--- src/rtl/cnt_disp.sv ---
// Binary count to 4-digit BCD (serial double-dabble) with a multiplexed 7-segment scan.
// Optional leading-zero blanking is enabled by defining LEADING_ZERO_BLANK_EN.
module cnt_disp #(
    parameter int unsigned SCAN_DIV = 4
) (
    input  logic        clk,
    input  logic        rst,
    input  logic        in_val,
    input  logic [31:0] in_data,
    output logic        in_rdy,
    output logic [15:0] digits,
    output logic        ovf,
    output logic        valid_o,
    output logic [3:0]  an,
    output logic [6:0]  seg
);

    localparam int unsigned DIV_W = (SCAN_DIV > 1) ? $clog2(SCAN_DIV) : 1;
    localparam logic [DIV_W-1:0] DIV_LAST = DIV_W'(SCAN_DIV - 1);

    typedef enum logic [1:0] {
        IDLE = 2'd0,
        CONV = 2'd1,
        DONE = 2'd2
    } state_t;

    state_t           state_q, state_d;
    logic [13:0]      bin_q, bin_d;
    logic [15:0]      bcd_q, bcd_d;
    logic [3:0]       step_q, step_d;
    logic             povf_q, povf_d;
    logic [15:0]      digits_q, digits_d;
    logic             ovf_q, ovf_d;
    logic             valid_q, valid_d;
    logic [DIV_W-1:0] div_q, div_d;
    logic [1:0]       idx_q, idx_d;
    logic [15:0]      adj_s;
    logic [3:0]       nib_s;

    // Add 3 to every nibble that is 5 or more, ahead of the doubling shift.
    function automatic logic [15:0] bcd_adjust(input logic [15:0] b);
        logic [15:0] r;
        r = b;
        for (int i = 0; i < 4; i++) begin
            if (b[i*4 +: 4] >= 4'd5) begin
                r[i*4 +: 4] = b[i*4 +: 4] + 4'd3;
            end else begin
                r[i*4 +: 4] = b[i*4 +: 4];
            end
        end
        return r;
    endfunction

    function automatic logic [6:0] seg_decode(input logic [3:0] n);
        logic [6:0] s;
        case (n)
            4'd0:    s = 7'b0111111;
            4'd1:    s = 7'b0000110;
            4'd2:    s = 7'b1011011;
            4'd3:    s = 7'b1001111;
            4'd4:    s = 7'b1100110;
            4'd5:    s = 7'b1101101;
            4'd6:    s = 7'b1111101;
            4'd7:    s = 7'b0000111;
            4'd8:    s = 7'b1111111;
            4'd9:    s = 7'b1101111;
            default: s = 7'b0000000;
        endcase
        return s;
    endfunction

    // Conversion FSM: accept, 14 shift-add-3 steps, then publish the result.
    always_comb begin
        state_d  = state_q;
        bin_d    = bin_q;
        bcd_d    = bcd_q;
        step_d   = step_q;
        povf_d   = povf_q;
        digits_d = digits_q;
        ovf_d    = ovf_q;
        valid_d  = 1'b0;
        adj_s    = bcd_adjust(bcd_q);
        case (state_q)
            IDLE: begin
                if (in_val) begin
                    bin_d   = (in_data > 32'd9999) ? 14'd9999 : in_data[13:0];
                    povf_d  = (in_data > 32'd9999);
                    bcd_d   = 16'd0;
                    step_d  = 4'd0;
                    state_d = CONV;
                end else begin
                    state_d = IDLE;
                end
            end
            CONV: begin
                {bcd_d, bin_d} = {adj_s, bin_q} << 1;
                step_d = step_q + 4'd1;
                if (step_q == 4'd13) begin
                    state_d = DONE;
                end else begin
                    state_d = CONV;
                end
            end
            DONE: begin
                digits_d = bcd_q;
                ovf_d    = povf_q;
                valid_d  = 1'b1;
                state_d  = IDLE;
            end
            default: begin
                state_d = IDLE;
            end
        endcase
    end

    // Free-running scan divider; never looks at the FSM.
    always_comb begin
        div_d = div_q + DIV_W'(1);
        idx_d = idx_q;
        if (div_q == DIV_LAST) begin
            div_d = {DIV_W{1'b0}};
            idx_d = idx_q + 2'd1;
        end else begin
            idx_d = idx_q;
        end
    end

    // State registers for conversion, result and scan.
    always_ff @(posedge clk or posedge rst) begin
        if (rst) begin
            state_q  <= IDLE;
            bin_q    <= 14'd0;
            bcd_q    <= 16'd0;
            step_q   <= 4'd0;
            povf_q   <= 1'b0;
            digits_q <= 16'd0;
            ovf_q    <= 1'b0;
            valid_q  <= 1'b0;
            div_q    <= {DIV_W{1'b0}};
            idx_q    <= 2'd0;
        end else begin
            state_q  <= state_d;
            bin_q    <= bin_d;
            bcd_q    <= bcd_d;
            step_q   <= step_d;
            povf_q   <= povf_d;
            digits_q <= digits_d;
            ovf_q    <= ovf_d;
            valid_q  <= valid_d;
            div_q    <= div_d;
            idx_q    <= idx_d;
        end
    end

    // Digit select and segment decode straight from registered state.
    always_comb begin
        nib_s = digits_q[idx_q*4 +: 4];
        an    = 4'b0001 << idx_q;
`ifdef LEADING_ZERO_BLANK_EN
        if ((idx_q == 2'd3 && digits_q[15:12] == 4'd0) ||
            (idx_q == 2'd2 && digits_q[15:8] == 8'd0) ||
            (idx_q == 2'd1 && digits_q[15:4] == 12'd0)) begin
            seg = 7'b0000000;
        end else begin
            seg = seg_decode(nib_s);
        end
`else
        seg = seg_decode(nib_s);
`endif
    end

    assign in_rdy  = (state_q == IDLE);
    assign digits  = digits_q;
    assign ovf     = ovf_q;
    assign valid_o = valid_q;

endmodule

--- config.mk ---
export PLATFORM = asap7
export DESIGN_NAME = cnt_disp
export DESIGN_NICKNAME = d
export VERILOG_FILES = /design/src/rtl/cnt_disp.sv
export SDC_FILE = /design/constraint.sdc
export NUM_CORES = 1
export LEC_CHECK = 0
export ABC_AREA = 1
export BUFFER_PORTS_ARGS = -buffer_cell BUFx2_ASAP7_75t_R
export CAP_MARGIN = 20
export CORE_AREA = 1.2 1.2 10.5 10.7
export CORNER = WC
export CTS_CLUSTER_SIZE = 24
export DETAILED_ROUTE_END_ITERATION = 12
export DIE_AREA = 0 0 11.7 11.9
export GPL_TIMING_DRIVEN = 0
export PLACE_DENSITY = 0.85
export SLEW_MARGIN = 20
export SYNTH_ARGS = -nofsm -noshare
export SYNTH_HDL_FRONTEND = slang
export SYNTH_SLANG_ARGS = --single-unit
--- constraint.sdc ---
# times in ps, capacitances in fF
create_clock -name clk -period 1050 [get_ports clk]
set_input_delay 157.5 -clock clk [delete_from_list [all_inputs] [get_ports clk]]
set_output_delay 157.5 -clock clk [all_outputs]
set_load 3 [all_outputs]
==> results of run 1 <==
[layout make-up]
cell class	instances	area (um2)	share of cell area, %
clock inverter	4	0.3062	0.4855
tie	59	2.581	4.092
multi-input combinational	227	23.71	37.60
tap	68	1.983	3.145
inverter	88	4.068	6.451
sequential	59	22.37	35.47
buffer	23	1.881	2.983
clock buffer	12	0.9769	1.549
timing repair buffer	66	5.190	8.231
[worst max-delay path, stage by stage, from the launching register on]
cell	delay, ps
DFFASRHQNx1	137
INVx2	41
NOR2x2	30
NAND2x1	24
NAND2x1	18
NOR2x1	35
OA21x2	52
XNOR2x1	36
BUFx2	39
[cell families (layout without fill, tap and decap cells)]
family,count (synthesis),after routing,synth area share (%)
AND/OR/NAND/NOR,113,113,20.79
buffers and inverters,111,193,11.38
XOR/XNOR,8,8,2.494
other,1,59,0.08406
AO/OA/AOI/OAI,106,106,22.28
flip-flops,59,59,42.98
[metrics by stage]
step / worst slack [ps] / utilization, %
floorplan: 526.4 / -
global placement: 503.6 / 72.22
finish: 386.4 / 74.39
CTS: 384.0 / 74.39
global route: 362.3 / 74.39
detailed placement: 495.4 / 72.88
[routing by layer]
layer	share of wire, %	vias to the layer above	GRT usage (%)
M7	0	-	0
M6	0	0	0
M5	3.0	0	3.053
M4	12	24	3.137
M3	52	212	19.12
M2	33	1936	17.28
M1	-	1461	-
[path summary, 6_finish.rpt]
kind                       startpoint   endpoint  slack [ps]
min                               rst  bcd_q[14]          74
min in group clk            bcd_q[14]  bcd_q[14]          83
max reg2reg                state_q[1]   bin_q[5]         637
max                          idx_q[1]     seg[0]         386
max in group asynchronous         rst  digits[3]         881
min reg2reg                 bcd_q[14]  bcd_q[14]          83
[sequential cells by signal, indices dropped and copies added, names as in the netlist]
signal,count
step_q,4
div_q,2
digits,16
ovf,1
povf_q,1
bin_q,14
valid_o,1
bcd_q,16
idx_q,2
state_q,2
[power by group through the flow]
| stage | Combinational, mW | Clock, mW | Sequential (mW) |
|---|---|---|---|
| CTS | 0.164 | 0.0307 | 0.0913 |
| global placement | 0.159 | 0 | 0.0924 |
| detailed placement | 0.163 | 0 | 0.0928 |
| global route | 0.172 | 0.0325 | 0.0923 |
| floorplan | 0.136 | 0 | 0.0912 |
| finish | 0.163 | 0.0304 | 0.0912 |
[cell usage in the layout (no fill, tap or decap)]
| cell type | instances |
|---|---|
| BUFx2 | 96 |
| INVx1 | 82 |
| DFFASRHQNx1 | 59 |
| TIEHIx1 | 59 |
| NAND2x1 | 45 |
| AO21x1 | 41 |
| NOR2x1 | 37 |
| OAI21x1 | 15 |
| AOI22x1 | 14 |
| AO32x1 | 11 |
| OA21x2 | 10 |
| AND2x2 | 8 |
| XOR2x2 | 7 |
| AOI21x1 | 6 |
| NAND3x1 | 5 |
| AND3x1 | 4 |
| AO22x1 | 4 |
| OAI22x1 | 4 |
| NOR2x2 | 4 |
| INVx3 | 4 |
| INVx2 | 3 |
| OR3x1 | 3 |
| BUFx12f | 3 |
| OR4x1 | 2 |
| NAND2x2 | 2 |
| INVx4 | 2 |
| AND2x4 | 2 |
| BUFx3 | 1 |
| INVx8 | 1 |
| NOR3x1 | 1 |
| AO21x2 | 1 |
| XNOR2x1 | 1 |
| BUFx8 | 1 |
==> results.yml, run 1 <==
yosys:
  synth_flop_cell: "DFFASRHQNx1"
  synth_area_leaders: "DFFASRHQNx1 43%, NAND2x1 7.6%, INVx1 7.0%, AO21x1 6.9%, NOR2x1 6.2%"
  syn_inst: 398
  netlist_area_um2: 52.04
  ys_seq_elements: 59
  netlist_top_cells_count: "83 x INVx1, 59 x DFFASRHQNx1, 45 x NAND2x1, 41 x AO21x1, 37 x NOR2x1"
  yosysTopAreaCell: "DFFASRHQNx1"
  async_flop_share_pct: 100.0
  yosys.cell_count.top_type: "INVx1"
  ys_warn_count: 1
  synth_cell_types: 31
  yosys.area.top_type_share_pct: 42.98
  syn_area_per_cell_um2: 0.1307
  synth_seq_area_share_pct: 42.98
detailed_routing:
  vias: 3633
  via_per_inst: 5.995
  m2_length_um: 308
  m3WireLength_um: 486
  antenna_left: 0
  avgRoutedWirePerCell_um: 1.536
  drt_wl_total_um: 931
  initialDrtViolationCount: 72
  dr_wl_m4_um: 108
  first_pass_iters: 4
  drc: 0
pwr:
  swShare_pct: 41.87
  seqPwrFrac_pct: 32.0
  combinationalPowerShare_pct: 57.3
  p_switching_uw: 119.2
  p_int_uw: 164.9
  total_leakage_power_nw: 625.3
  ir_worst_vdd_mv: 1.905
  power.total_uw: 284.8
  clkPwrFrac_pct: 10.7
  power_density_nw_per_um2: 4516
clock_network:
  postCtsSetupRepairBufs: 0
  clk_pin_slew_worst_paths_ps: 48
  ctsHoldBuffers: 0
  cts_tree: "done"
  cts.path.max_buffers: 2
  cts_buffers: 9
  cts-root-buf: "BUFx2"
  clock-sinks: 59
  clk-insertion-delay-late_ps: 92
  cts-resized-gates: 0
  htreeDepth: 3
setup_path:
  crit_arrival_ps: 506
  crit_path_start_kind: "register"
  cp.required_ps: 893
  r2r_cells: 6
  timing.critical_path.fanout_max: 4
  endpoint_kind: "output port"
  crit_type: "reg -> out"
final_layout:
  final_area_um2: 63.06
  syn_to_final_growth_pct: 21.18
  fin_nets: 568
  fillers: 442
  drive_gt1_share_pct: 26.95
  antenna_cells: 0
  finalNonFillerCells: 606
floorplanning:
  rows: 34
  dieArea_um2: 139.2
  die_w_um: 11.70
  die-height_um: 11.90
  io_pins: 65
  core_um2: 84.77
  start_util_pct: 61.39
worst_hold_path:
  hp-class: "in -> async"
sta:
  max_freq_mhz: 1507
  hold_violations: 0
  period_share_pct: 63.20
  drv_slew: 0
  setup_viol: 0
  tightest_slew_ps: 135.0
  fin_worst_skew_ps: 8.789
  fin_crit_ps: 663.6
  tns_ps: 0
  rsz0062_at_grt: "no"
  holdWs_ps: 74.24
  relSlewSlack_pct: 57.81
placement:
  port_buffers: 64
  hpwl_um: 772.2
  dp_cells: 590
  placed_cell_area_um2: 61.78
  gp_congestion: 0.5208
global_route:
  overflow: 0
  grt_pass1_vias: 3629
  grt_usage_pct: 8.748
  grt_pass1_wl_mm: 1.591
  grt_max_degree: 26
run_status:
  status: "completed"
job:
  cap_violations: 0
Power figures use the tool's default switching activity.
==> inputs of run 2 (changes only) <==
CORE_AREA = 1.2 1.2 10.8 11   (was 1.2 1.2 10.5 10.7)
DIE_AREA = 0 0 12 12.2   (was 0 0 11.7 11.9)
PLACE_DENSITY = 0.81   (was 0.85)
clock period = 630 ps   (was 1050 ps; I/O delays follow)
==> run 2 against run 1 <==
  * Sequential share of layout area shrank 0.25 points
  * Non-clock buffer count is the same
  * Critical path depth unchanged
  * Cell area up 0.72%
  * Total power increased by 71%
  * Clock skew about the same
  * Worst setup slack lost 350 ps
==> results.yml, run 2 (synthesized netlist as in run 1, its figures left out) <==
run_status:
  status: "completed"
sta:
  tightest_slew_ps: 138.3
  hold_violations: 0
  fin_crit_ps: 595.6
  setup_viol: 0
  holdWs_ps: 12.43
  drv_slew: 0
  layout_setup_ws_ps: 34.36
  period_share_pct: 94.55
  rsz0062_at_grt: "no"
  fin_worst_skew_ps: 8.774
  relSlewSlack_pct: 56.78
  max_freq_mhz: 1679
  tns_ps: 0
clock_network:
  cts_tree: "done"
  cts.path.max_buffers: 2
  cts-resized-gates: 0
  clk_pin_slew_worst_paths_ps: 45
  clock-sinks: 59
  ctsHoldBuffers: 0
  clk-insertion-delay-late_ps: 92
  htreeDepth: 3
  postCtsSetupRepairBufs: 0
  cts-root-buf: "BUFx2"
  cts_buffers: 9
detailed_routing:
  avgRoutedWirePerCell_um: 1.515
  via_per_inst: 5.905
  dr_wl_m4_um: 99
  initialDrtViolationCount: 70
  m3WireLength_um: 474
  drc: 0
  vias: 3590
  antenna_left: 0
  m2_length_um: 327
  first_pass_iters: 3
  drt_wl_total_um: 921
floorplanning:
  rows: 35
  start_util_pct: 57.61
  die-height_um: 12.20
  dieArea_um2: 146.4
  core_um2: 90.32
  io_pins: 65
  die_w_um: 12
global_route:
  grt_pass1_wl_mm: 1.594
  grt_max_degree: 24
  grt_pass1_vias: 3596
  grt_usage_pct: 8.127
  overflow: 0
final_layout:
  final_area_um2: 63.51
  syn_to_final_growth_pct: 22.05
  mostFrequentLayoutCells: "96 x BUFx2, 82 x INVx1, 59 x DFFASRHQNx1, 59 x TIEHIx1, 45 x NAND2x1"
  antenna_cells: 0
  drive_gt1_share_pct: 26.95
  fin_nets: 568
  fillers: 512
  post-route-util_pct: 70.31
  mostFrequentLayoutCell: "BUFx2"
setup_path:
  endpoint_kind: "output port"
  timing.critical_path.fanout_max: 4
  crit_type: "reg -> out"
  cp.required_ps: 536
  crit_path_start_kind: "register"
  crit_arrival_ps: 501
job:
  cap_violations: 0
placement:
  gp_congestion: 0.5253
  port_buffers: 64
  placed_cell_area_um2: 61.80
  hpwl_um: 752.1
  dp_slack_ps: 141.5
pwr:
  power_density_nw_per_um2: 7663
  total_leakage_power_nw: 634.2
  ir_worst_vdd_mv: 2.961
worst_hold_path:
  hp-class: "in -> async"
[run 2: changes by cell type in the layout (fill, tap and decap cells not counted), sizes merged]
cell	delta
BUF	+4
INV	-4
[run 2: power breakdown]
group | internal [mW] | switching [mW] | total (mW)
Clock | 0.0353 | 0.0287 | 0.0641
Sequential | 0.131 | 0.0213 | 0.152
Combinational | 0.125 | 0.146 | 0.271
Total | 0.290 | 0.196 | 0.487
[run 2: final timing paths]
path / startpoint / end / slack [ps] / cells past startpoint
setup / recovery: idx_q[1] / seg[0] / 34 / 8
max in group asynchronous: rst / digits[4] / 474 / 4
min in group clk: in_data[7] / bin_q[7] / 26 / 3
hold reg to reg: bcd_q[14] / bcd_q[14] / 83 / 1
setup reg to reg: state_q[1] / bcd_q[5] / 213 / 5
hold / removal: rst / step_q[1] / 12 / 2
[run 2: final cells by class]
type                            count  area, um2  share of cell area, %
Multi-Input combinational cell    227      23.71                  37.33
Tie cell                           59      2.581                  4.063
Inverter                           88      4.068                  6.405
Clock buffer                       16      1.706                  2.686
Buffer                             23      1.881                  2.961
Tap cell                           70      2.041                  3.214
Timing Repair Buffer               66      5.161                  8.127
Sequential cell                    59      22.37                  35.22
[run 2: through the flow]
stage          std cells  total power, mW
6_report             608           0.4867
5_1_grt              608           0.5083
4_1_cts              608           0.4887
3_5_place_dp         592           0.4251
3_3_place_gp         590           0.4197
2_1_floorplan        456           0.3780
[run 2: critical path: stages, from the launching register on]
cell	delay, ps
DFFASRHQNx1	136
INVx2	41
NOR2x2	29
NAND2x1	23
NAND2x1	17
NOR2x1	35
OA21x2	52
XNOR2x1	35
BUFx2	38
[run 2: layer usage]
| metal | track usage, % | share of wire, % |
|---|---|---|
| M6 | 0 | 0 |
| M3 | 17.61 | 51 |
| M5 | 2.453 | 2.2 |
| M4 | 3.007 | 11 |
| M2 | 16.46 | 36 |
| M7 | 0 | 0 |
==> inputs of run 3 (changes only) <==
BUFFER_PORTS_ARGS = -buffer_cell BUFx3_ASAP7_75t_R   (was -buffer_cell BUFx2_ASAP7_75t_R)
==> run 3 against run 2 <==
  * Clock-buffer cell count is 3 lower
  * Routed wire length decreased by 0.22%
  * Largest cell class unchanged
  * Total power increased by 1.1%
  * Hold slack lost 3.7 ps
  * Die area did not move
==> results.yml, run 3 (synthesized netlist as in run 1, its figures left out) <==
run_status:
  status: "completed"
final_layout:
  post-route-util_pct: 71.23
  multiInputGateArea_um2: 23.71
  mostFrequentLayoutCells: "82 x INVx1, 65 x BUFx3, 59 x DFFASRHQNx1, 59 x TIEHIx1, 45 x NAND2x1"
  syn_to_final_growth_pct: 23.65
  antenna_cells: 0
  fin_nets: 568
  drive_gt1_share_pct: 26.95
  mostFrequentLayoutCell: "INVx1"
  fillers: 520
  regArea_um2: 22.37
  final_area_um2: 64.34
pwr:
  total_leakage_power_nw: 675.5
  power_density_nw_per_um2: 7649
  ir_worst_vdd_mv: 2.918
setup_path:
  crit_buf_inv: 5
  timing.rr.end: "bin_q[12]"
  crit_type: "reg -> out"
  endpoint_kind: "output port"
  cp.required_ps: 536
  reg2reg_slack_ps: 222
  r2r_cells: 6
  cpMaxStageDelayCell: "DFFASRHQNx1"
  crit_arrival_ps: 500
  crit_path_start_kind: "register"
  r2r-start: "state_q[1]"
  path_delay_family: "buffers and inverters"
  cp_cell_sequence: "BUFx12f -> INVx8 -> NOR2x2 -> AOI22x1 -> NAND2x2 -> INVx4 -> AO21x2 -> INVx1 -> AOI21x1 -> BUFx3"
  max_stage_delay_ps: 107
  timing.critical_path.fanout_max: 6
sta:
  fin_crit_ps: 594.0
  tightest_slew_ps: 137.2
  holdWs_ps: 8.703
  period_share_pct: 94.29
  relSlewSlack_pct: 57.13
  fin_worst_skew_ps: 8.506
  setup_viol: 0
  hold_violations: 0
  tns_ps: 0
  drv_slew: 0
  max_freq_mhz: 1683
  rsz0062_at_grt: "no"
global_route:
  overflow: 0
  grt_max_degree: 23
  grt_pass1_vias: 3550
  grt_usage_pct: 8.190
  grt_pass1_wl_mm: 1.588
clock_network:
  cts-root-buf: "BUFx2"
  clock-sinks: 59
  clk-insertion-delay-late_ps: 93
  cts_tree: "done"
  cts-resized-gates: 0
  htreeDepth: 3
  postCtsSetupRepairBufs: 0
  ctsHoldBuffers: 0
  cts_buffers: 9
  cts.path.max_buffers: 2
  clk_pin_slew_worst_paths_ps: 49
detailed_routing:
  first_pass_iters: 4
  drc: 0
  initialDrtViolationCount: 86
  antenna_left: 0
  vias: 3607
  via_per_inst: 5.933
  drt_wl_total_um: 919
  avgRoutedWirePerCell_um: 1.512
floorplanning:
  core_um2: 90.32
  dieArea_um2: 146.4
  die_w_um: 12
  die-height_um: 12.20
  start_util_pct: 57.61
  rows: 35
  io_pins: 65
placement:
  gp_congestion: 0.5208
  port_buffers: 64
  hpwl_um: 744.1
  placed_cell_area_um2: 62.74
job:
  cap_violations: 0
worst_hold_path:
  hp-class: "in -> async"
[run 3: power by group]
group | internal (mW) | leakage [nW] | switching (mW)
sequential | 0.130 | 129 | 0.0214
combinational | 0.132 | 521 | 0.146
clock | 0.0304 | 25.8 | 0.0309
total | 0.293 | 676 | 0.199
[run 3: per-stage QoR]
step / cells / total power, mW / worst slack [ps]
6_report: 608 / 0.4922 / 35.98
5_1_grt: 608 / 0.5143 / 8.953
2_1_floorplan: 456 / 0.3780 / 169.4
3_5_place_dp: 592 / 0.4330 / 145.4
4_1_cts: 608 / 0.4943 / 31.85
3_3_place_gp: 590 / 0.4281 / 150.8
[run 3: per-layer routing]
layer | global-route usage (%) | up-vias | wire length [um]
M1 | - | 1461 | -
M2 | 16.53 | 1906 | 322
M3 | 17.51 | 223 | 474
M4 | 4.018 | 17 | 108
M5 | 1.812 | 0 | 13
M6 | 0 | 0 | 0
M7 | 0 | - | 0
[run 3: worst register-to-register path: cells and delay by family, from the launching register on]
kind	cells	stage delay (ps)
buf+inv	3	156
flops	1	122
compound gates	3	98
[run 3: final cells by class]
type | instances | area share (%)
multi-input combinational | 227 | 36.85
sequential | 59 | 34.76
timing repair buffer | 66 | 9.472
inverter | 88 | 6.322
tie | 59 | 4.011
tap | 70 | 3.172
buffer | 23 | 2.923
clock buffer | 13 | 2.153
clock inverter | 3 | 0.3399
[run 3: how the worst max path moves through the flow]
stage	start	slack, ps	cells past startpoint	endpoint
detailed placement	idx_q[0]	145	9	seg[1]
global placement	idx_q[0]	151	9	seg[3]
CTS	idx_q[0]	32	9	seg[1]
finish	idx_q[0]	36	10	seg[1]
floorplan	idx_q[1]	169	8	seg[1]
global route	idx_q[1]	9	9	seg[1]
